`src/rtl/axi4lite_regbank_v2.sv`:
```
// AXI4-Lite register bank: ID/CONFIG/SCRATCH header, RW control words at 0x100,
// RO status words at 0x200, with byte-lane writes, SLVERR decode and user strobes.
module axi4lite_regbank_v2 #(
    parameter int unsigned NOF_REGOUT = 4,
    parameter int unsigned NOF_REGIN  = 4,
    parameter int unsigned ADDR_W     = 12,
    parameter logic [31:0] ID_VALUE   = 32'hDEADBEEF,
    parameter logic [31:0] REGOUT_RST = 32'h0
) (
    input  logic                         aclk,
    input  logic                         areset,
    input  logic                         ctrl_arvalid,
    output logic                         ctrl_arready,
    input  logic [ADDR_W-1:0]            ctrl_araddr,
    output logic                         ctrl_rvalid,
    input  logic                         ctrl_rready,
    output logic [31:0]                  ctrl_rdata,
    output logic [1:0]                   ctrl_rresp,
    input  logic                         ctrl_awvalid,
    output logic                         ctrl_awready,
    input  logic [ADDR_W-1:0]            ctrl_awaddr,
    input  logic                         ctrl_wvalid,
    output logic                         ctrl_wready,
    input  logic [31:0]                  ctrl_wdata,
    input  logic [3:0]                   ctrl_wstrb,
    output logic                         ctrl_bvalid,
    input  logic                         ctrl_bready,
    output logic [1:0]                   ctrl_bresp,
    output logic [NOF_REGOUT-1:0][31:0]  reg_out,
    input  logic [NOF_REGIN-1:0][31:0]   reg_in,
    output logic [NOF_REGOUT-1:0]        reg_wr_pulse,
    output logic [NOF_REGIN-1:0]         reg_rd_pulse
);
    localparam int unsigned WA_W = ADDR_W - 2;
    localparam int unsigned PG_W = ADDR_W - 8;
    localparam logic [1:0] RESP_OKAY   = 2'b00;
    localparam logic [1:0] RESP_SLVERR = 2'b10;

    typedef struct packed {
        logic        err;
        logic [31:0] data;
    } rd_rsp_t;

    logic                        aw_full_q;
    logic [WA_W-1:0]             awaddr_q;
    logic                        w_full_q;
    logic [31:0]                 wdata_q;
    logic [3:0]                  wstrb_q;
    logic                        bvalid_q;
    logic [1:0]                  bresp_q;
    logic                        rvalid_q;
    logic [31:0]                 rdata_q;
    logic [1:0]                  rresp_q;
    logic [31:0]                 scratch_q;
    logic [NOF_REGOUT-1:0][31:0] reg_out_q;
    logic [NOF_REGOUT-1:0]       wr_pulse_q;
    logic [NOF_REGIN-1:0]        rd_pulse_q;

    // Readies come from state only, so no valid-to-ready combinational path exists.
    assign ctrl_arready = !areset && !rvalid_q;
    assign ctrl_awready = !areset && !aw_full_q;
    assign ctrl_wready  = !areset && !w_full_q;

    assign ctrl_rvalid  = rvalid_q;
    assign ctrl_rdata   = rdata_q;
    assign ctrl_rresp   = rresp_q;
    assign ctrl_bvalid  = bvalid_q;
    assign ctrl_bresp   = bresp_q;
    assign reg_out      = reg_out_q;
    assign reg_wr_pulse = wr_pulse_q;
    assign reg_rd_pulse = rd_pulse_q;

    logic aw_hs, w_hs, ar_hs, commit;
    assign aw_hs  = ctrl_awvalid && ctrl_awready;
    assign w_hs   = ctrl_wvalid && ctrl_wready;
    assign ar_hs  = ctrl_arvalid && ctrl_arready;
    assign commit = aw_full_q && w_full_q && !bvalid_q;

    logic unused_addr_lsbs;
    assign unused_addr_lsbs = ^{ctrl_araddr[1:0], ctrl_awaddr[1:0]};

    function automatic logic [31:0] merge(input logic [31:0] old_v, input logic [31:0] new_v,
                                          input logic [3:0] strb);
        logic [31:0] m;
        m = old_v;
        for (int b = 0; b < 4; b++)
            if (strb[b]) m[8*b +: 8] = new_v[8*b +: 8];
        return m;
    endfunction

    logic [PG_W-1:0]       wpage;
    logic [5:0]            woff;
    logic                  wr_err_c;
    logic                  scratch_wr_c;
    logic [NOF_REGOUT-1:0] wr_sel_c;

    assign wpage = awaddr_q[WA_W-1:6];
    assign woff  = awaddr_q[5:0];

    // Header page writes other than SCRATCH are silently dropped with OKAY.
    always_comb begin
        wr_err_c     = 1'b1;
        scratch_wr_c = 1'b0;
        wr_sel_c     = '0;
        if (wpage == '0) begin
            wr_err_c     = 1'b0;
            scratch_wr_c = (woff == 6'd2);
        end else if (wpage == PG_W'(1)) begin
            for (int i = 0; i < NOF_REGOUT; i++)
                if (woff == 6'(i)) begin
                    wr_sel_c[i] = 1'b1;
                    wr_err_c    = 1'b0;
                end
        end
    end

    logic [PG_W-1:0]      rpage;
    logic [5:0]           roff;
    rd_rsp_t              rd_c;
    logic [NOF_REGIN-1:0] rd_sel_c;

    assign rpage = ctrl_araddr[ADDR_W-1:8];
    assign roff  = ctrl_araddr[7:2];

    always_comb begin
        rd_c.err  = 1'b1;
        rd_c.data = '0;
        rd_sel_c  = '0;
        if (rpage == '0) begin
            rd_c.err = 1'b0;
            case (roff)
                6'd0:    rd_c.data = ID_VALUE;
                6'd1:    rd_c.data = {16'(NOF_REGIN), 16'(NOF_REGOUT)};
                6'd2:    rd_c.data = scratch_q;
                default: rd_c.data = '0;
            endcase
        end else if (rpage == PG_W'(1)) begin
            for (int i = 0; i < NOF_REGOUT; i++)
                if (roff == 6'(i)) begin
                    rd_c.err  = 1'b0;
                    rd_c.data = reg_out_q[i];
                end
        end else if (rpage == PG_W'(2)) begin
            for (int i = 0; i < NOF_REGIN; i++)
                if (roff == 6'(i)) begin
                    rd_c.err    = 1'b0;
                    rd_c.data   = reg_in[i];
                    rd_sel_c[i] = 1'b1;
                end
        end
    end

    always_ff @(posedge aclk) begin
        if (areset) begin
            aw_full_q  <= 1'b0;
            awaddr_q   <= '0;
            w_full_q   <= 1'b0;
            wdata_q    <= '0;
            wstrb_q    <= '0;
            bvalid_q   <= 1'b0;
            bresp_q    <= RESP_OKAY;
            rvalid_q   <= 1'b0;
            rdata_q    <= '0;
            rresp_q    <= RESP_OKAY;
            scratch_q  <= '0;
            reg_out_q  <= {NOF_REGOUT{REGOUT_RST}};
            wr_pulse_q <= '0;
            rd_pulse_q <= '0;
        end else begin
            wr_pulse_q <= '0;
            rd_pulse_q <= '0;

            if (commit) begin
                aw_full_q  <= 1'b0;
                w_full_q   <= 1'b0;
                bvalid_q   <= 1'b1;
                bresp_q    <= wr_err_c ? RESP_SLVERR : RESP_OKAY;
                wr_pulse_q <= wr_sel_c;
                if (scratch_wr_c)
                    scratch_q <= merge(scratch_q, wdata_q, wstrb_q);
                for (int i = 0; i < NOF_REGOUT; i++)
                    if (wr_sel_c[i])
                        reg_out_q[i] <= merge(reg_out_q[i], wdata_q, wstrb_q);
            end else if (bvalid_q && ctrl_bready) begin
                bvalid_q <= 1'b0;
            end

            if (aw_hs) begin
                aw_full_q <= 1'b1;
                awaddr_q  <= ctrl_awaddr[ADDR_W-1:2];
            end
            if (w_hs) begin
                w_full_q <= 1'b1;
                wdata_q  <= ctrl_wdata;
                wstrb_q  <= ctrl_wstrb;
            end

            if (ar_hs) begin
                rvalid_q   <= 1'b1;
                rdata_q    <= rd_c.data;
                rresp_q    <= rd_c.err ? RESP_SLVERR : RESP_OKAY;
                rd_pulse_q <= rd_sel_c;
            end else if (rvalid_q && ctrl_rready) begin
                rvalid_q <= 1'b0;
            end
        end
    end

endmodule

```
`config.mk`:
```
export PLATFORM = ihp-sg13g2
export DESIGN_NAME = axi4lite_regbank_v2
export DESIGN_NICKNAME = d
export VERILOG_FILES = /design/src/rtl/axi4lite_regbank_v2.sv
export SDC_FILE = /design/constraint.sdc
export NUM_CORES = 1
export LEC_CHECK = 0
export BUFFER_PORTS_ARGS = -buffer_cell sg13g2_buf_2
export CORE_MARGIN = 20
export CORE_UTILIZATION = 40
export CTS_BUF_LIST = sg13g2_buf_8 sg13g2_buf_16
export DETAILED_ROUTE_END_ITERATION = 7
export HOLD_SLACK_MARGIN = 0.08
export PLACE_DENSITY_LB_ADDON = 0.25
export SLEW_MARGIN = 20
export SYNTH_ARGS = -nofsm -noshare
export SYNTH_HDL_FRONTEND = slang
export SYNTH_SLANG_ARGS = --single-unit
export TNS_END_PERCENT = 20
```
`constraint.sdc`:
```
create_clock -name aclk -period 1.3 [get_ports aclk]
set_input_delay 0.13 -clock aclk [delete_from_list [all_inputs] [get_ports aclk]]
set_output_delay 0.13 -clock aclk [all_outputs]
set_load 0.01 [all_outputs]
```
# Word-level counts from Yosys, hierarchy flattened
# Cells that the tools add are included.
# Widths: inputs -> output; s select.
# classes
eq_ne	9
mux	38
n_bitwise	3
n_reduce_logical	45
# op_table
cell	count
$mux 33	11
$pmux 32 s3	1
$reduce_and 3->1	20
$eq 6x2->1 const B	4
$mux 1	22
$eq 6x1->1 const B	2
$logic_not 6->1	2
$logic_and 1x1->1	10
$eq 4x1->1 const B	2
$logic_not 4->1	2
$mux 4	2
$reduce_bool 2->1	4
$logic_not 1->1	5
$reduce_or 5->1	1
$eq 4x2->1 const B	1
$mux 2	2
$not 1->1	3
$reduce_or 2->1	1
# word_totals
reg_bits	254
output_inout_bits	177
wordCells	127

# Depth between registers and ports, before layout
# Gate-level depths: netlist of run 1.
# depth
depth_word	9
ltp_mapped	8
mapped_depth_nobuf	5

# Worst setup path before layout of run 1
# Ideal clock, no wire load.
# synth_timing
path_kind	reg-to-reg
start	reg awaddr_q[2]
end	reg reg_out_q, in the netlist reg_out[32]
arrival_time_ps	1098
required_time_ps	1176
slack_ps	78
stages_incl_launch_ff	9
n_path_buf	3
path_cell_list	dfrbpq_1 > or4_1 > buf_4 > nor3_2 > buf_8 > nand2_1 > buf_4 > mux2_1 > nor2b_1
# synth_between
elab_chain_cells	5
# synth_lines
element	line	rtl
from (decl)	45	logic [WA_W-1:0] awaddr_q;
from (signal assigned)	190	awaddr_q <= ctrl_awaddr[ADDR_W-1:2];
$eq 6x1->1	110	if (woff == 6'(i)) begin
$mux 1	110	
$mux 4	108	end else if (wpage == PG_W'(1)) begin
$mux 4	105	if (wpage == '0) begin
$reduce_and 3->1 (no line)	n/a	
to (signal assigned)	166	reg_out_q <= {NOF_REGOUT{REGOUT_RST}};
to (signal, indexed assignment)	183	reg_out_q[i] <= merge(reg_out_q[i], wdata_q, wstrb_q);
to (decl)	55	logic [NOF_REGOUT-1:0][31:0] reg_out_q;
# Every way passes these cells.
# A chain may end at the register's enable or synchronous reset.

# Worst setup path in the final report of run 1
# layout_timing
start	reg awaddr_q[3]
end	reg reg_out_q, in the netlist reg_out[117]
# layout_between
elab_chain_cells	5
# layout_lines
element	line
$eq 6x2->1	110
$mux 1	110
$mux 4	108
$mux 4	105
$reduce_and 3->1 (no line)	n/a
# Every way passes these cells.

==> results.tsv, run 1 <==
metric	value	unit
GRT Overall Usage	0.101	
CTS Root Buffer Type	buf_8	
post-DP HPWL	51.6	mm
Port Buffers	365	
largest net degree at the start of global routing	9	
max-fanout violation count	0	
vias in the first global route	11700	
n_taps	0	
Worst Setup SP	awaddr_q[3]$_SDFFE_PP0P_	
site row count	63	
PD cells	561	nW/um^2
top_reg_cell synth	dfrbpq_1	
Iter 0 DRT Violations	431	
worst-skew pair later-pin latency	0.30	ns
first-pass GRT wire length	92.0	mm
die width	284	microns
Synth Register Bits	252	
layout cell share with drive strength beyond 1	0.282	
die area	80500	sq um
Startpoint Class	register	
CTS buffer count	41	
Slew Viols, Final	0	
Design Power	0.0184	W
simple-gate portion of the synthesized area	0.167	
sequential share of the synthesized area	0.520	
post-synthesis compound-gate area fraction	0.0856	
Leakage	1800	nW
IO Count	372	
most frequent cell after synthesis	dfrbpq_1	
TritonCTS clock tree	built	
Area Growth Syn to Fin	38.3	%
final hold vios	0	
Worst Skew	0.00791	ns
effective utilization at floorplan	0.410	
clock transition at the registers of the reported paths	0.03	ns
final core occ	0.567	
placed cells	1891	
mux contribution to synthesized area	0.180	
core area	58000	sq um
vias per cell	5.53	
dominant cell type by area after synthesis	dfrbpq_1	
Mapped Area	23800	sq um
reg-to-reg endpoint	reg_out[117]$_SDFFE_PP0P_	
min Tclk post-route	1.27	ns
Syn Inst Count	1203	
FF-to-FF setup slack	0.03	ns
Mapped Avg Cell Area	19.7	sq um
H-Tree Depth	3	
die height	284	microns
Worst VDD drop	11.7	mV
RSZ-0062 raised after global routing	yes	
RR Startpoint	awaddr_q[3]$_SDFFE_PP0P_	
Warnings, synthesis	1	
Worst-Margin Slew	0.299	ns
WL/cell	32.1	microns
crit path to	reg_out[117]$_SDFFE_PP0P_	
final WL	64.3	mm
Critical Path AT	1.44	ns
RePlAce Congestion	0.575	
XOR/XNOR share of the synthesized area	0	
Rel. slew slack	0.881	
initial antenna violation count	0	
Final setup viols	0	
TritonRoute pass-1 iters	4	
Area contributors post-synth	dfrbpq_1, mux4_1, mux2_1	
maximum fanout along the worst path	5	
WS Path Type	register to register	
DR vias	11100	
worst-case clock buffer depth	3	
non-filler cells, final	2002	
largest family of logic cells by synthesized area	multiplexers	
Netlist cell types	35	
top cell type's share of synthesized area	0.520	
antenna cells	0	
Final nets	2198	
Reg2Reg Depth	8	
max cap viols	0	
CP Data Required Time	1.47	ns
Commonest cells post-synth	dfrbpq_1, nand2_1, mux2_1	
DR DRC count	0	
Critical Path Sink Type	register	
top achievable clock speed	788	MHz
setup_tns	0	ns
Routed Antenna Nets	0	
Hold Path Class	primary input to register	
outcome	finished, final reports clean	
fin crit share	0.976	
clk sinks	252	
grt total ovfl	0	
metal layers:
metal / up-vias / GRT usage / wire (microns)
Metal1: 5854 / - / -
Metal2: 5067 / 0.246 / 34400
Metal3: 156 / 0.165 / 28800
Metal4: 2 / 0.00128 / 1010
Metal5: - / 0 / 24
state kept, by name, indices dropped and copies added, names as in the netlist:
name          cells
reg_rd_pulse      4
wdata_q          32
w_full_q          1
ctrl_rvalid       1
aw_full_q         1
ctrl_rdata       32
wstrb_q           4
ctrl_bvalid       1
ctrl_rresp        1
reg_wr_pulse      4
awaddr_q         10
reg_out         128
ctrl_bresp        1
scratch_q        32
worst max-delay path, cell delays in order, from the launching register on:
cell and delay (ns):
dfrbpq_1 0.18, or4_1 0.24, buf_1 0.09, nor3_2 0.11
buf_8 0.11, nand2_2 0.07, buf_8 0.10, mux2_1 0.13
nor2b_2 0.10
stage by stage:
step	hold WS, ns	worst slack (ns)	instance area, sq um
after floorplan	0.226	0.0779	25600
after global placement	0.282	-0.110	29900
after detailed placement	0.286	-0.122	29900
after CTS	0.0806	-0.00715	32500
after global routing	0.0848	-0.0432	32800
final	0.106	0.0313	32800
cells by family after synthesis:
family / after synthesis
buffers and inverters: 121
DFF: 252
other: 2
and+or+nand+nor: 450
AOI/OAI and AO/OA: 208
muxes: 170
layout make-up:
type	count	area, sq um
Fill cell	3088	25100
Sequential cell	252	12400
Multi-Input combinational cell	828	10400
Timing Repair Buffer	619	6510
Tie cell	254	1840
Clock buffer	41	1660
Inverter	7	38.1
Clock inverter	1	10.9
worst min-delay path by stage:
stage          cells after the start                       start                           to  slack (ns)
6_report                           4                  reg_in[20]  ctrl_rdata[20]$_SDFFE_PP0P_        0.11
2_1_floorplan                      2               ctrl_wdata[0]      wdata_q[0]$_SDFFE_PP0P_        0.23
3_3_place_gp                       2  scratch_q[26]$_SDFFE_PP0P_   scratch_q[26]$_SDFFE_PP0P_        0.28
5_1_grt                            4                  reg_in[20]  ctrl_rdata[20]$_SDFFE_PP0P_        0.08
3_5_place_dp                       2  scratch_q[26]$_SDFFE_PP0P_   scratch_q[26]$_SDFFE_PP0P_        0.29
4_1_cts                            4                  reg_in[20]  ctrl_rdata[20]$_SDFFE_PP0P_        0.08
cell usage in the layout, fill, tap and decap left out, drive strengths merged:
| cell | netlist | routed |
|---|---|---|
| a21o | 5 | 5 |
| tielo | 1 | 2 |
| nand2 | 162 | 162 |
| and3 | 2 | 2 |
| nor4 | 9 | 9 |
| nor2b | 109 | 109 |
| nand3b | 3 | 3 |
| nor2 | 18 | 18 |
| mux4 | 60 | 60 |
| a22oi | 53 | 53 |
| dfrbpq | 252 | 252 |
| a21oi | 84 | 84 |
| nor3 | 21 | 21 |
| or3 | 2 | 2 |
| and2 | 10 | 10 |
| nand4 | 4 | 4 |
| o21ai | 60 | 60 |
| nand3 | 35 | 35 |
| a221oi | 6 | 6 |
| mux2 | 110 | 110 |
| or2 | 3 | 3 |
| inv | 7 | 8 |
| nand2b | 67 | 67 |
| and4 | 2 | 2 |
| tiehi | 1 | 252 |
| buf | 114 | 608 |
| or4 | 3 | 3 |
| dlygate4sd3 | 0 | 52 |
repair_timing:
action / 4_1_cts / 5_1_grt
hold buffers: 52 / 0
pin swaps: 5 / 16
hold endpoints to repair: 51 / 0
gates resized for setup: 6 / 44
endpoints found under the setup margin: 115 / 165
setup buffers: 6 / 11
where the power goes:
group / switching [W] / total [W] / internal, W
Combinational: 0.000592 / 0.00128 / 0.000685
Clock: 0.00228 / 0.00637 / 0.00409
Sequential: 0.000101 / 0.0108 / 0.0107
No activity file was read; power rests on OpenSTA's default activity.
==> run 2, diff against run 1 <==
Settings changed: ABC_AREA set to 1, ABC_CLOCK_PERIOD_IN_PS set to 1300.
==> run 2 against run 1 <==
  * Count of clock-buffer cells in the layout unchanged
  * Wire length up 5.6%
  * Via count up 15%
  * Largest cell class unchanged
==> results.tsv, run 2 <==
metric	value	unit
TritonRoute pass-1 iters	5	
max reg flops	128	
top achievable clock speed	791	MHz
final hold vios	0	
WL/cell	28.7	microns
max cap viols	0	
Hold Path Class	primary input to register	
initial antenna violation count	0	
Area Growth Syn to Fin	41.0	%
antenna cells	0	
GRT Overall Usage	0.109	
post-DP HPWL	56.2	mm
Syn Inst Count	1542	
setup slack at placement	-0.318	ns
maximum fanout along the worst path	8	
top cell type's share of synthesized area	0.534	
final core occ	0.580	
die width	280	microns
Design Power	0.0184	W
vias per cell	5.38	
die area	78600	sq um
slowest CP cell	dfrbpq_1	
XOR/XNOR share of the synthesized area	0	
Final nets	2565	
worst-case clock buffer depth	3	
Worst-Margin Slew	0.237	ns
DR DRC count	0	
most frequent cells in the layout	buf_2, tiehi, dfrbpq_1, nand2_1, a21oi_1	
Commonest cells post-synth	dfrbpq_1, nand2_1, a21oi_1	
Iter 0 DRT Violations	664	
clk sinks	252	
simple-gate portion of the synthesized area	0.196	
Critical Path Sink Type	register	
min setup slack post-route	0.0360	ns
worst-skew pair later-pin latency	0.30	ns
Port Buffers	365	
effective utilization at floorplan	0.411	
n_taps	0	
CP cell instances	nor4_2 > nor2b_2 > buf_2 > nand4_1 > buf_4 > buf_8 > o21ai_1 > nor2_1	
min Tclk post-route	1.26	ns
Startpoint Class	register	
first-pass GRT wire length	97.0	mm
Worst VDD drop	30.4	mV
Final setup viols	0	
fill count	3043	
die height	280	microns
RSZ-0062 raised after global routing	yes	
post-synthesis compound-gate area fraction	0.193	
largest family of logic cells by synthesized area	simple AND/OR/NAND/NOR gates	
CTS Root Buffer Type	buf_8	
H-Tree Depth	3	
CP Data Required Time	1.47	ns
Mapped Area	23100	sq um
grt total ovfl	0	
mux contribution to synthesized area	0	
IO Count	372	
clock transition at the registers of the reported paths	0.03	ns
Slew Viols, Final	0	
fin crit share	0.972	
Area contributors post-synth	dfrbpq_1, a21oi_1, nand2_1	
Mapped Avg Cell Area	15.0	sq um
CTS buffer count	41	
top_reg_cell synth	dfrbpq_1	
max-fanout violation count	0	
Worst Skew	0.0111	ns
largest net degree at the start of global routing	9	
layout cell share with drive strength beyond 1	0.249	
Rel. slew slack	0.905	
slowest stage delay, CP	0.18	ns
sequential share of the synthesized area	0.534	
WS Path Type	register to register	
commonest non-fill, non-tap cell in the layout	buf_2	
Synth Register Bits	252	
vias in the first global route	12900	
Warnings, synthesis	1	
Leakage	1700	nW
Critical Path AT	1.44	ns
Netlist cell types	27	
final WL	67.9	mm
TritonCTS clock tree	built	
DR vias	12700	
core area	56200	sq um
most frequent cell after synthesis	dfrbpq_1	
dominant cell type by area after synthesis	dfrbpq_1	
outcome	finished, final reports clean	
setup_tns	0	ns
RePlAce Congestion	0.547	
site row count	62	
PD cells	563	nW/um^2
Routed Antenna Nets	0	
==> run 2: cell types whose count changed after synthesis, sizes merged, moves of 67 or more <==
cell,change
mux2,-110
nor2,+179
o21ai,+88
a21oi,+127
nand2b,-67
inv,+125
==> run 2: layer usage <==
layer	share of wire	routed length, microns	global-route usage
Metal5	0.00012	8	0
Metal4	0.032	2160	0.00203
Metal3	0.49	33500	0.193
Metal2	0.47	32200	0.246
==> run 2: power by group <==
| group | switching [W] | internal [W] |
|---|---|---|
| Combinational | 0.000579 | 0.000487 |
| Sequential | 0.000140 | 0.0107 |
| Clock | 0.00231 | 0.00409 |
==> run 2: cell type report <==
cell class                 count  area [sq um]  area share
sequential                   252         12400       0.379
multi-input combinational   1037          9040       0.277
timing repair buffer         652          6920       0.212
tie                          254          1840      0.0566
clock buffer                  41          1660      0.0510
inverter                     132           762      0.0234
clock inverter                 1          10.9    0.000334
==> run 2: cell families after synthesis <==
group | Yosys count
other | 2
DFF | 252
and+or+nand+nor | 569
buffers and inverters | 251
AOI/OAI and AO/OA | 468
==> run 2: through the flow <==
stage	cell area, sq um	std cells	hold WS (ns)
global route	32600	2369	0.103
finish	32600	2369	0.131
floorplan	24900	1794	0.211
CTS	32200	2353	0.102
global placement	29700	2261	0.272
detailed placement	29700	2262	0.279
==> run 2: path summary, 6_finish.rpt <==
check | from | endpoint | slack (ns) | depth (start not counted)
max | awaddr_q[7]$_SDFFE_PP0P_ | reg_out[59]$_SDFFE_PP0P_ | 0.04 | 8
min | ctrl_arvalid | ctrl_rdata[2]$_SDFFE_PP0P_ | 0.13 | 5
max reg2reg | awaddr_q[7]$_SDFFE_PP0P_ | reg_out[59]$_SDFFE_PP0P_ | 0.04 | 8
min reg2reg | scratch_q[0]$_SDFFE_PP0P_ | scratch_q[0]$_SDFFE_PP0P_ | 0.28 | 2
==> run 2: repair_timing <==
item	CTS	global route
pin swaps	1	13
hold buffers	49	0
endpoints found under the hold margin	49	0
resized for setup	1	52
setup buffers	0	16
endpoints found under the setup margin	61	151
==> run 2: worst max-delay path, delay by kind of cell, from the launching register on <==
kind	cells	cell delay, ns
simple gates	4	0.51
buf+inv	3	0.35
flops	1	0.18
compound gates	1	0.11
==> run 3, diff against run 2 <==
--- a/config.mk
+++ b/config.mk
@@ -11,3 +11,3 @@
 export CORE_MARGIN = 20
-export CORE_UTILIZATION = 40
+export CORE_UTILIZATION = 49
 export CTS_BUF_LIST = sg13g2_buf_8 sg13g2_buf_16
--- a/constraint.sdc
+++ b/constraint.sdc
@@ -3,2 +3,2 @@
 set_output_delay 0.13 -clock aclk [all_outputs]
-set_load 0.01 [all_outputs]
+set_load 0.02 [all_outputs]
==> run 3 against run 2 <==
  * The flow now finishes with violations (negative setup slack)
  * Critical path depth is 3 higher
  * Clock power about the same
  * Critical endpoint is now reg_out[64]$_SDFFE_PP0P_
  * Count of clock-buffer cells in the layout unchanged
  * Cell count is 0.38% higher
  * Register-to-register slack got worse by 0.06 ns
  * Worst hold slack worse by 0.031 ns
  * Sequential share of layout area decreased by 0.74 points
  * Worst setup slack got worse by 0.057 ns
  * Wire length up 0.48%
  * Largest cell class unchanged
  * Die area fell by 16%
==> results.tsv, run 3 (synthesis results as in run 2) <==
metric	value	unit
layout cell share with drive strength beyond 1	0.270	
Reg2Reg Depth	11	
first-pass GRT wire length	98.3	mm
GRT Overall Usage	0.130	
WS Path Type	register to register	
most frequent cells in the layout	buf_2, tiehi, dfrbpq_1, nand2_1, a21oi_1	
Final setup viols	7	
effective utilization at floorplan	0.503	
clock transition at the registers of the reported paths	0.03	ns
TritonRoute pass-1 iters	4	
DR DRC count	0	
routed length on Metal2	35.9	mm
final hold vios	0	
die width	257	microns
DR WL Metal3	28.8	mm
Slew Viols, Final	0	
Metal2 Track Usage GR	0.330	
grt total ovfl	0	
commonest non-fill, non-tap cell in the layout	buf_2	
TritonCTS clock tree	built	
CP cell instances	nor2_2 > nand2_2 > buf_1 > nor3_2 > nand2_2 > buf_8 > nor2_2 > buf_8 > buf_1 > o21ai_1 > a21oi_1	
CTS buffer count	41	
WL/cell	28.7	microns
min setup slack post-route	-0.0207	ns
Hold WS	0.0999	ns
violated checks	negative setup slack	
worst hold stages	3	
number of cells on the critical path	11	
Worst Skew	0.00952	ns
vias in the first global route	13100	
Worst VDD drop	14.0	mV
die area	66100	sq um
die height	257	microns
max-fanout violation count	0	
max reg flops	128	
Critical Path AT	1.48	ns
slowest stage delay, CP	0.18	ns
RePlAce Congestion	0.585	
post-DP HPWL	53.8	mm
Worst Setup SP	awaddr_q[3]$_SDFFE_PP0P_	
reg-to-reg endpoint	reg_out[64]$_SDFFE_PP0P_	
Leakage	1040	nW
worst-case clock buffer depth	3	
RR Startpoint	awaddr_q[3]$_SDFFE_PP0P_	
PD cells	554	nW/um^2
final core occ	0.724	
Startpoint Class	register	
FF-to-FF setup slack	-0.02	ns
antenna cells	0	
core area	45900	sq um
setup slack at placement	-0.100	ns
crit path to	reg_out[64]$_SDFFE_PP0P_	
Multi-input gate area	9210	sq um
top achievable clock speed	757	MHz
Metal4 Track Usage GR	0.00738	
Buf/Inv on CP	4	
worst-skew pair later-pin latency	0.30	ns
Worst-Margin Slew	0.244	ns
H-Tree Depth	3	
final WL	68.2	mm
Routed Antenna Nets	0	
Rel. slew slack	0.903	
max cap viols	0	
RSZ-0062 raised after global routing	yes	
Final nets	2574	
Critical Path Sink Type	register	
grt peak-use layer	Metal2	
register area	12400	sq um
slowest CP cell	dfrbpq_2	
CTS Root Buffer Type	buf_8	
Hold Path Class	primary input to register	
largest net degree at the start of global routing	9	
CP Data Required Time	1.46	ns
DR vias	13500	
clk sinks	252	
vias per cell	5.67	
Port Buffers	365	
Metal4 WL	3.50	mm
critical path's top delay family	simple AND/OR/NAND/NOR gates	
Iter 0 DRT Violations	848	
IO Count	372	
fin crit share	1.02	
fill count	2121	
min Tclk post-route	1.32	ns
n_taps	0	
initial antenna violation count	0	
site row count	56	
GR Util Metal3	0.196	
maximum fanout along the worst path	6	
Area Growth Syn to Fin	43.8	%
outcome	finished with violations	
-- run 3: changes by cell type in the layout (fill, tap and decap cells not counted), moves of 3 or more --
cell    before  now
nor2_1     165  140
nor2_2      32   57
buf_8       60   73
nor3_1      49   39
nor3_2       2   12
buf_2      408  401
buf_1      121  115
buf_4       23   29
buf_16      32   36
inv_4        6    9
-- run 3: worst min path at each step --
stage | start | end | slack [ns]
3_5_place_dp | ctrl_bready | ctrl_bvalid$_SDFFE_PP0P_ | 0.27
4_1_cts | ctrl_wdata[14] | wdata_q[14]$_SDFFE_PP0P_ | 0.08
6_report | ctrl_wdata[14] | wdata_q[14]$_SDFFE_PP0P_ | 0.1
5_1_grt | ctrl_wdata[14] | wdata_q[14]$_SDFFE_PP0P_ | 0.08
3_3_place_gp | ctrl_bready | ctrl_bvalid$_SDFFE_PP0P_ | 0.27
2_1_floorplan | ctrl_bready | ctrl_bvalid$_SDFFE_PP0P_ | 0.21
-- run 3: tightest hold or removal path: stages --
cell	delay [ns]
buf_2	0.07
o21ai_1	0.11
a21oi_1	0.04
-- run 3: layout make-up --
class,count,share of cell area
timing repair buffer,661,0.222
clock inverter,1,0.000328
clock buffer,41,0.0501
sequential,252,0.372
tie,254,0.0555
multi-input combinational,1037,0.277
inverter,132,0.0237
-- run 3: layer usage --
layer,up-vias,share of wire
Metal5,-,0
Metal4,0,0.051
Metal3,479,0.42
Metal2,6217,0.53
Metal1,6784,-
-- run 3: what timing repair did --
item	4_1_cts	5_1_grt
hold endpoints to repair	47	0
hold buffers	48	0
resized for setup	11	89
setup buffers	5	18
pin swaps	3	44
setup endpoints to repair	100	171
-- run 3: per-stage QoR --
| stage | power [W] | cells | instance area (sq um) | TNS [ns] |
|---|---|---|---|---|
| floorplan | 0.0114 | 1794 | 24900 | 0 |
| global placement | 0.0119 | 2266 | 30000 | -0.0884 |
| detailed placement | 0.0120 | 2266 | 30000 | -4.02 |
| CTS | 0.0184 | 2361 | 32600 | -0.0566 |
| global route | 0.0188 | 2378 | 33200 | -4.75 |
| finish | 0.0184 | 2378 | 33200 | -0.0747 |
-- run 3: where the power goes --
group | internal (W) | total [W] | switching, W
Combinational | 0.000508 | 0.00116 | 0.000649
Clock | 0.00409 | 0.00639 | 0.00230
Sequential | 0.0107 | 0.0109 | 0.000122
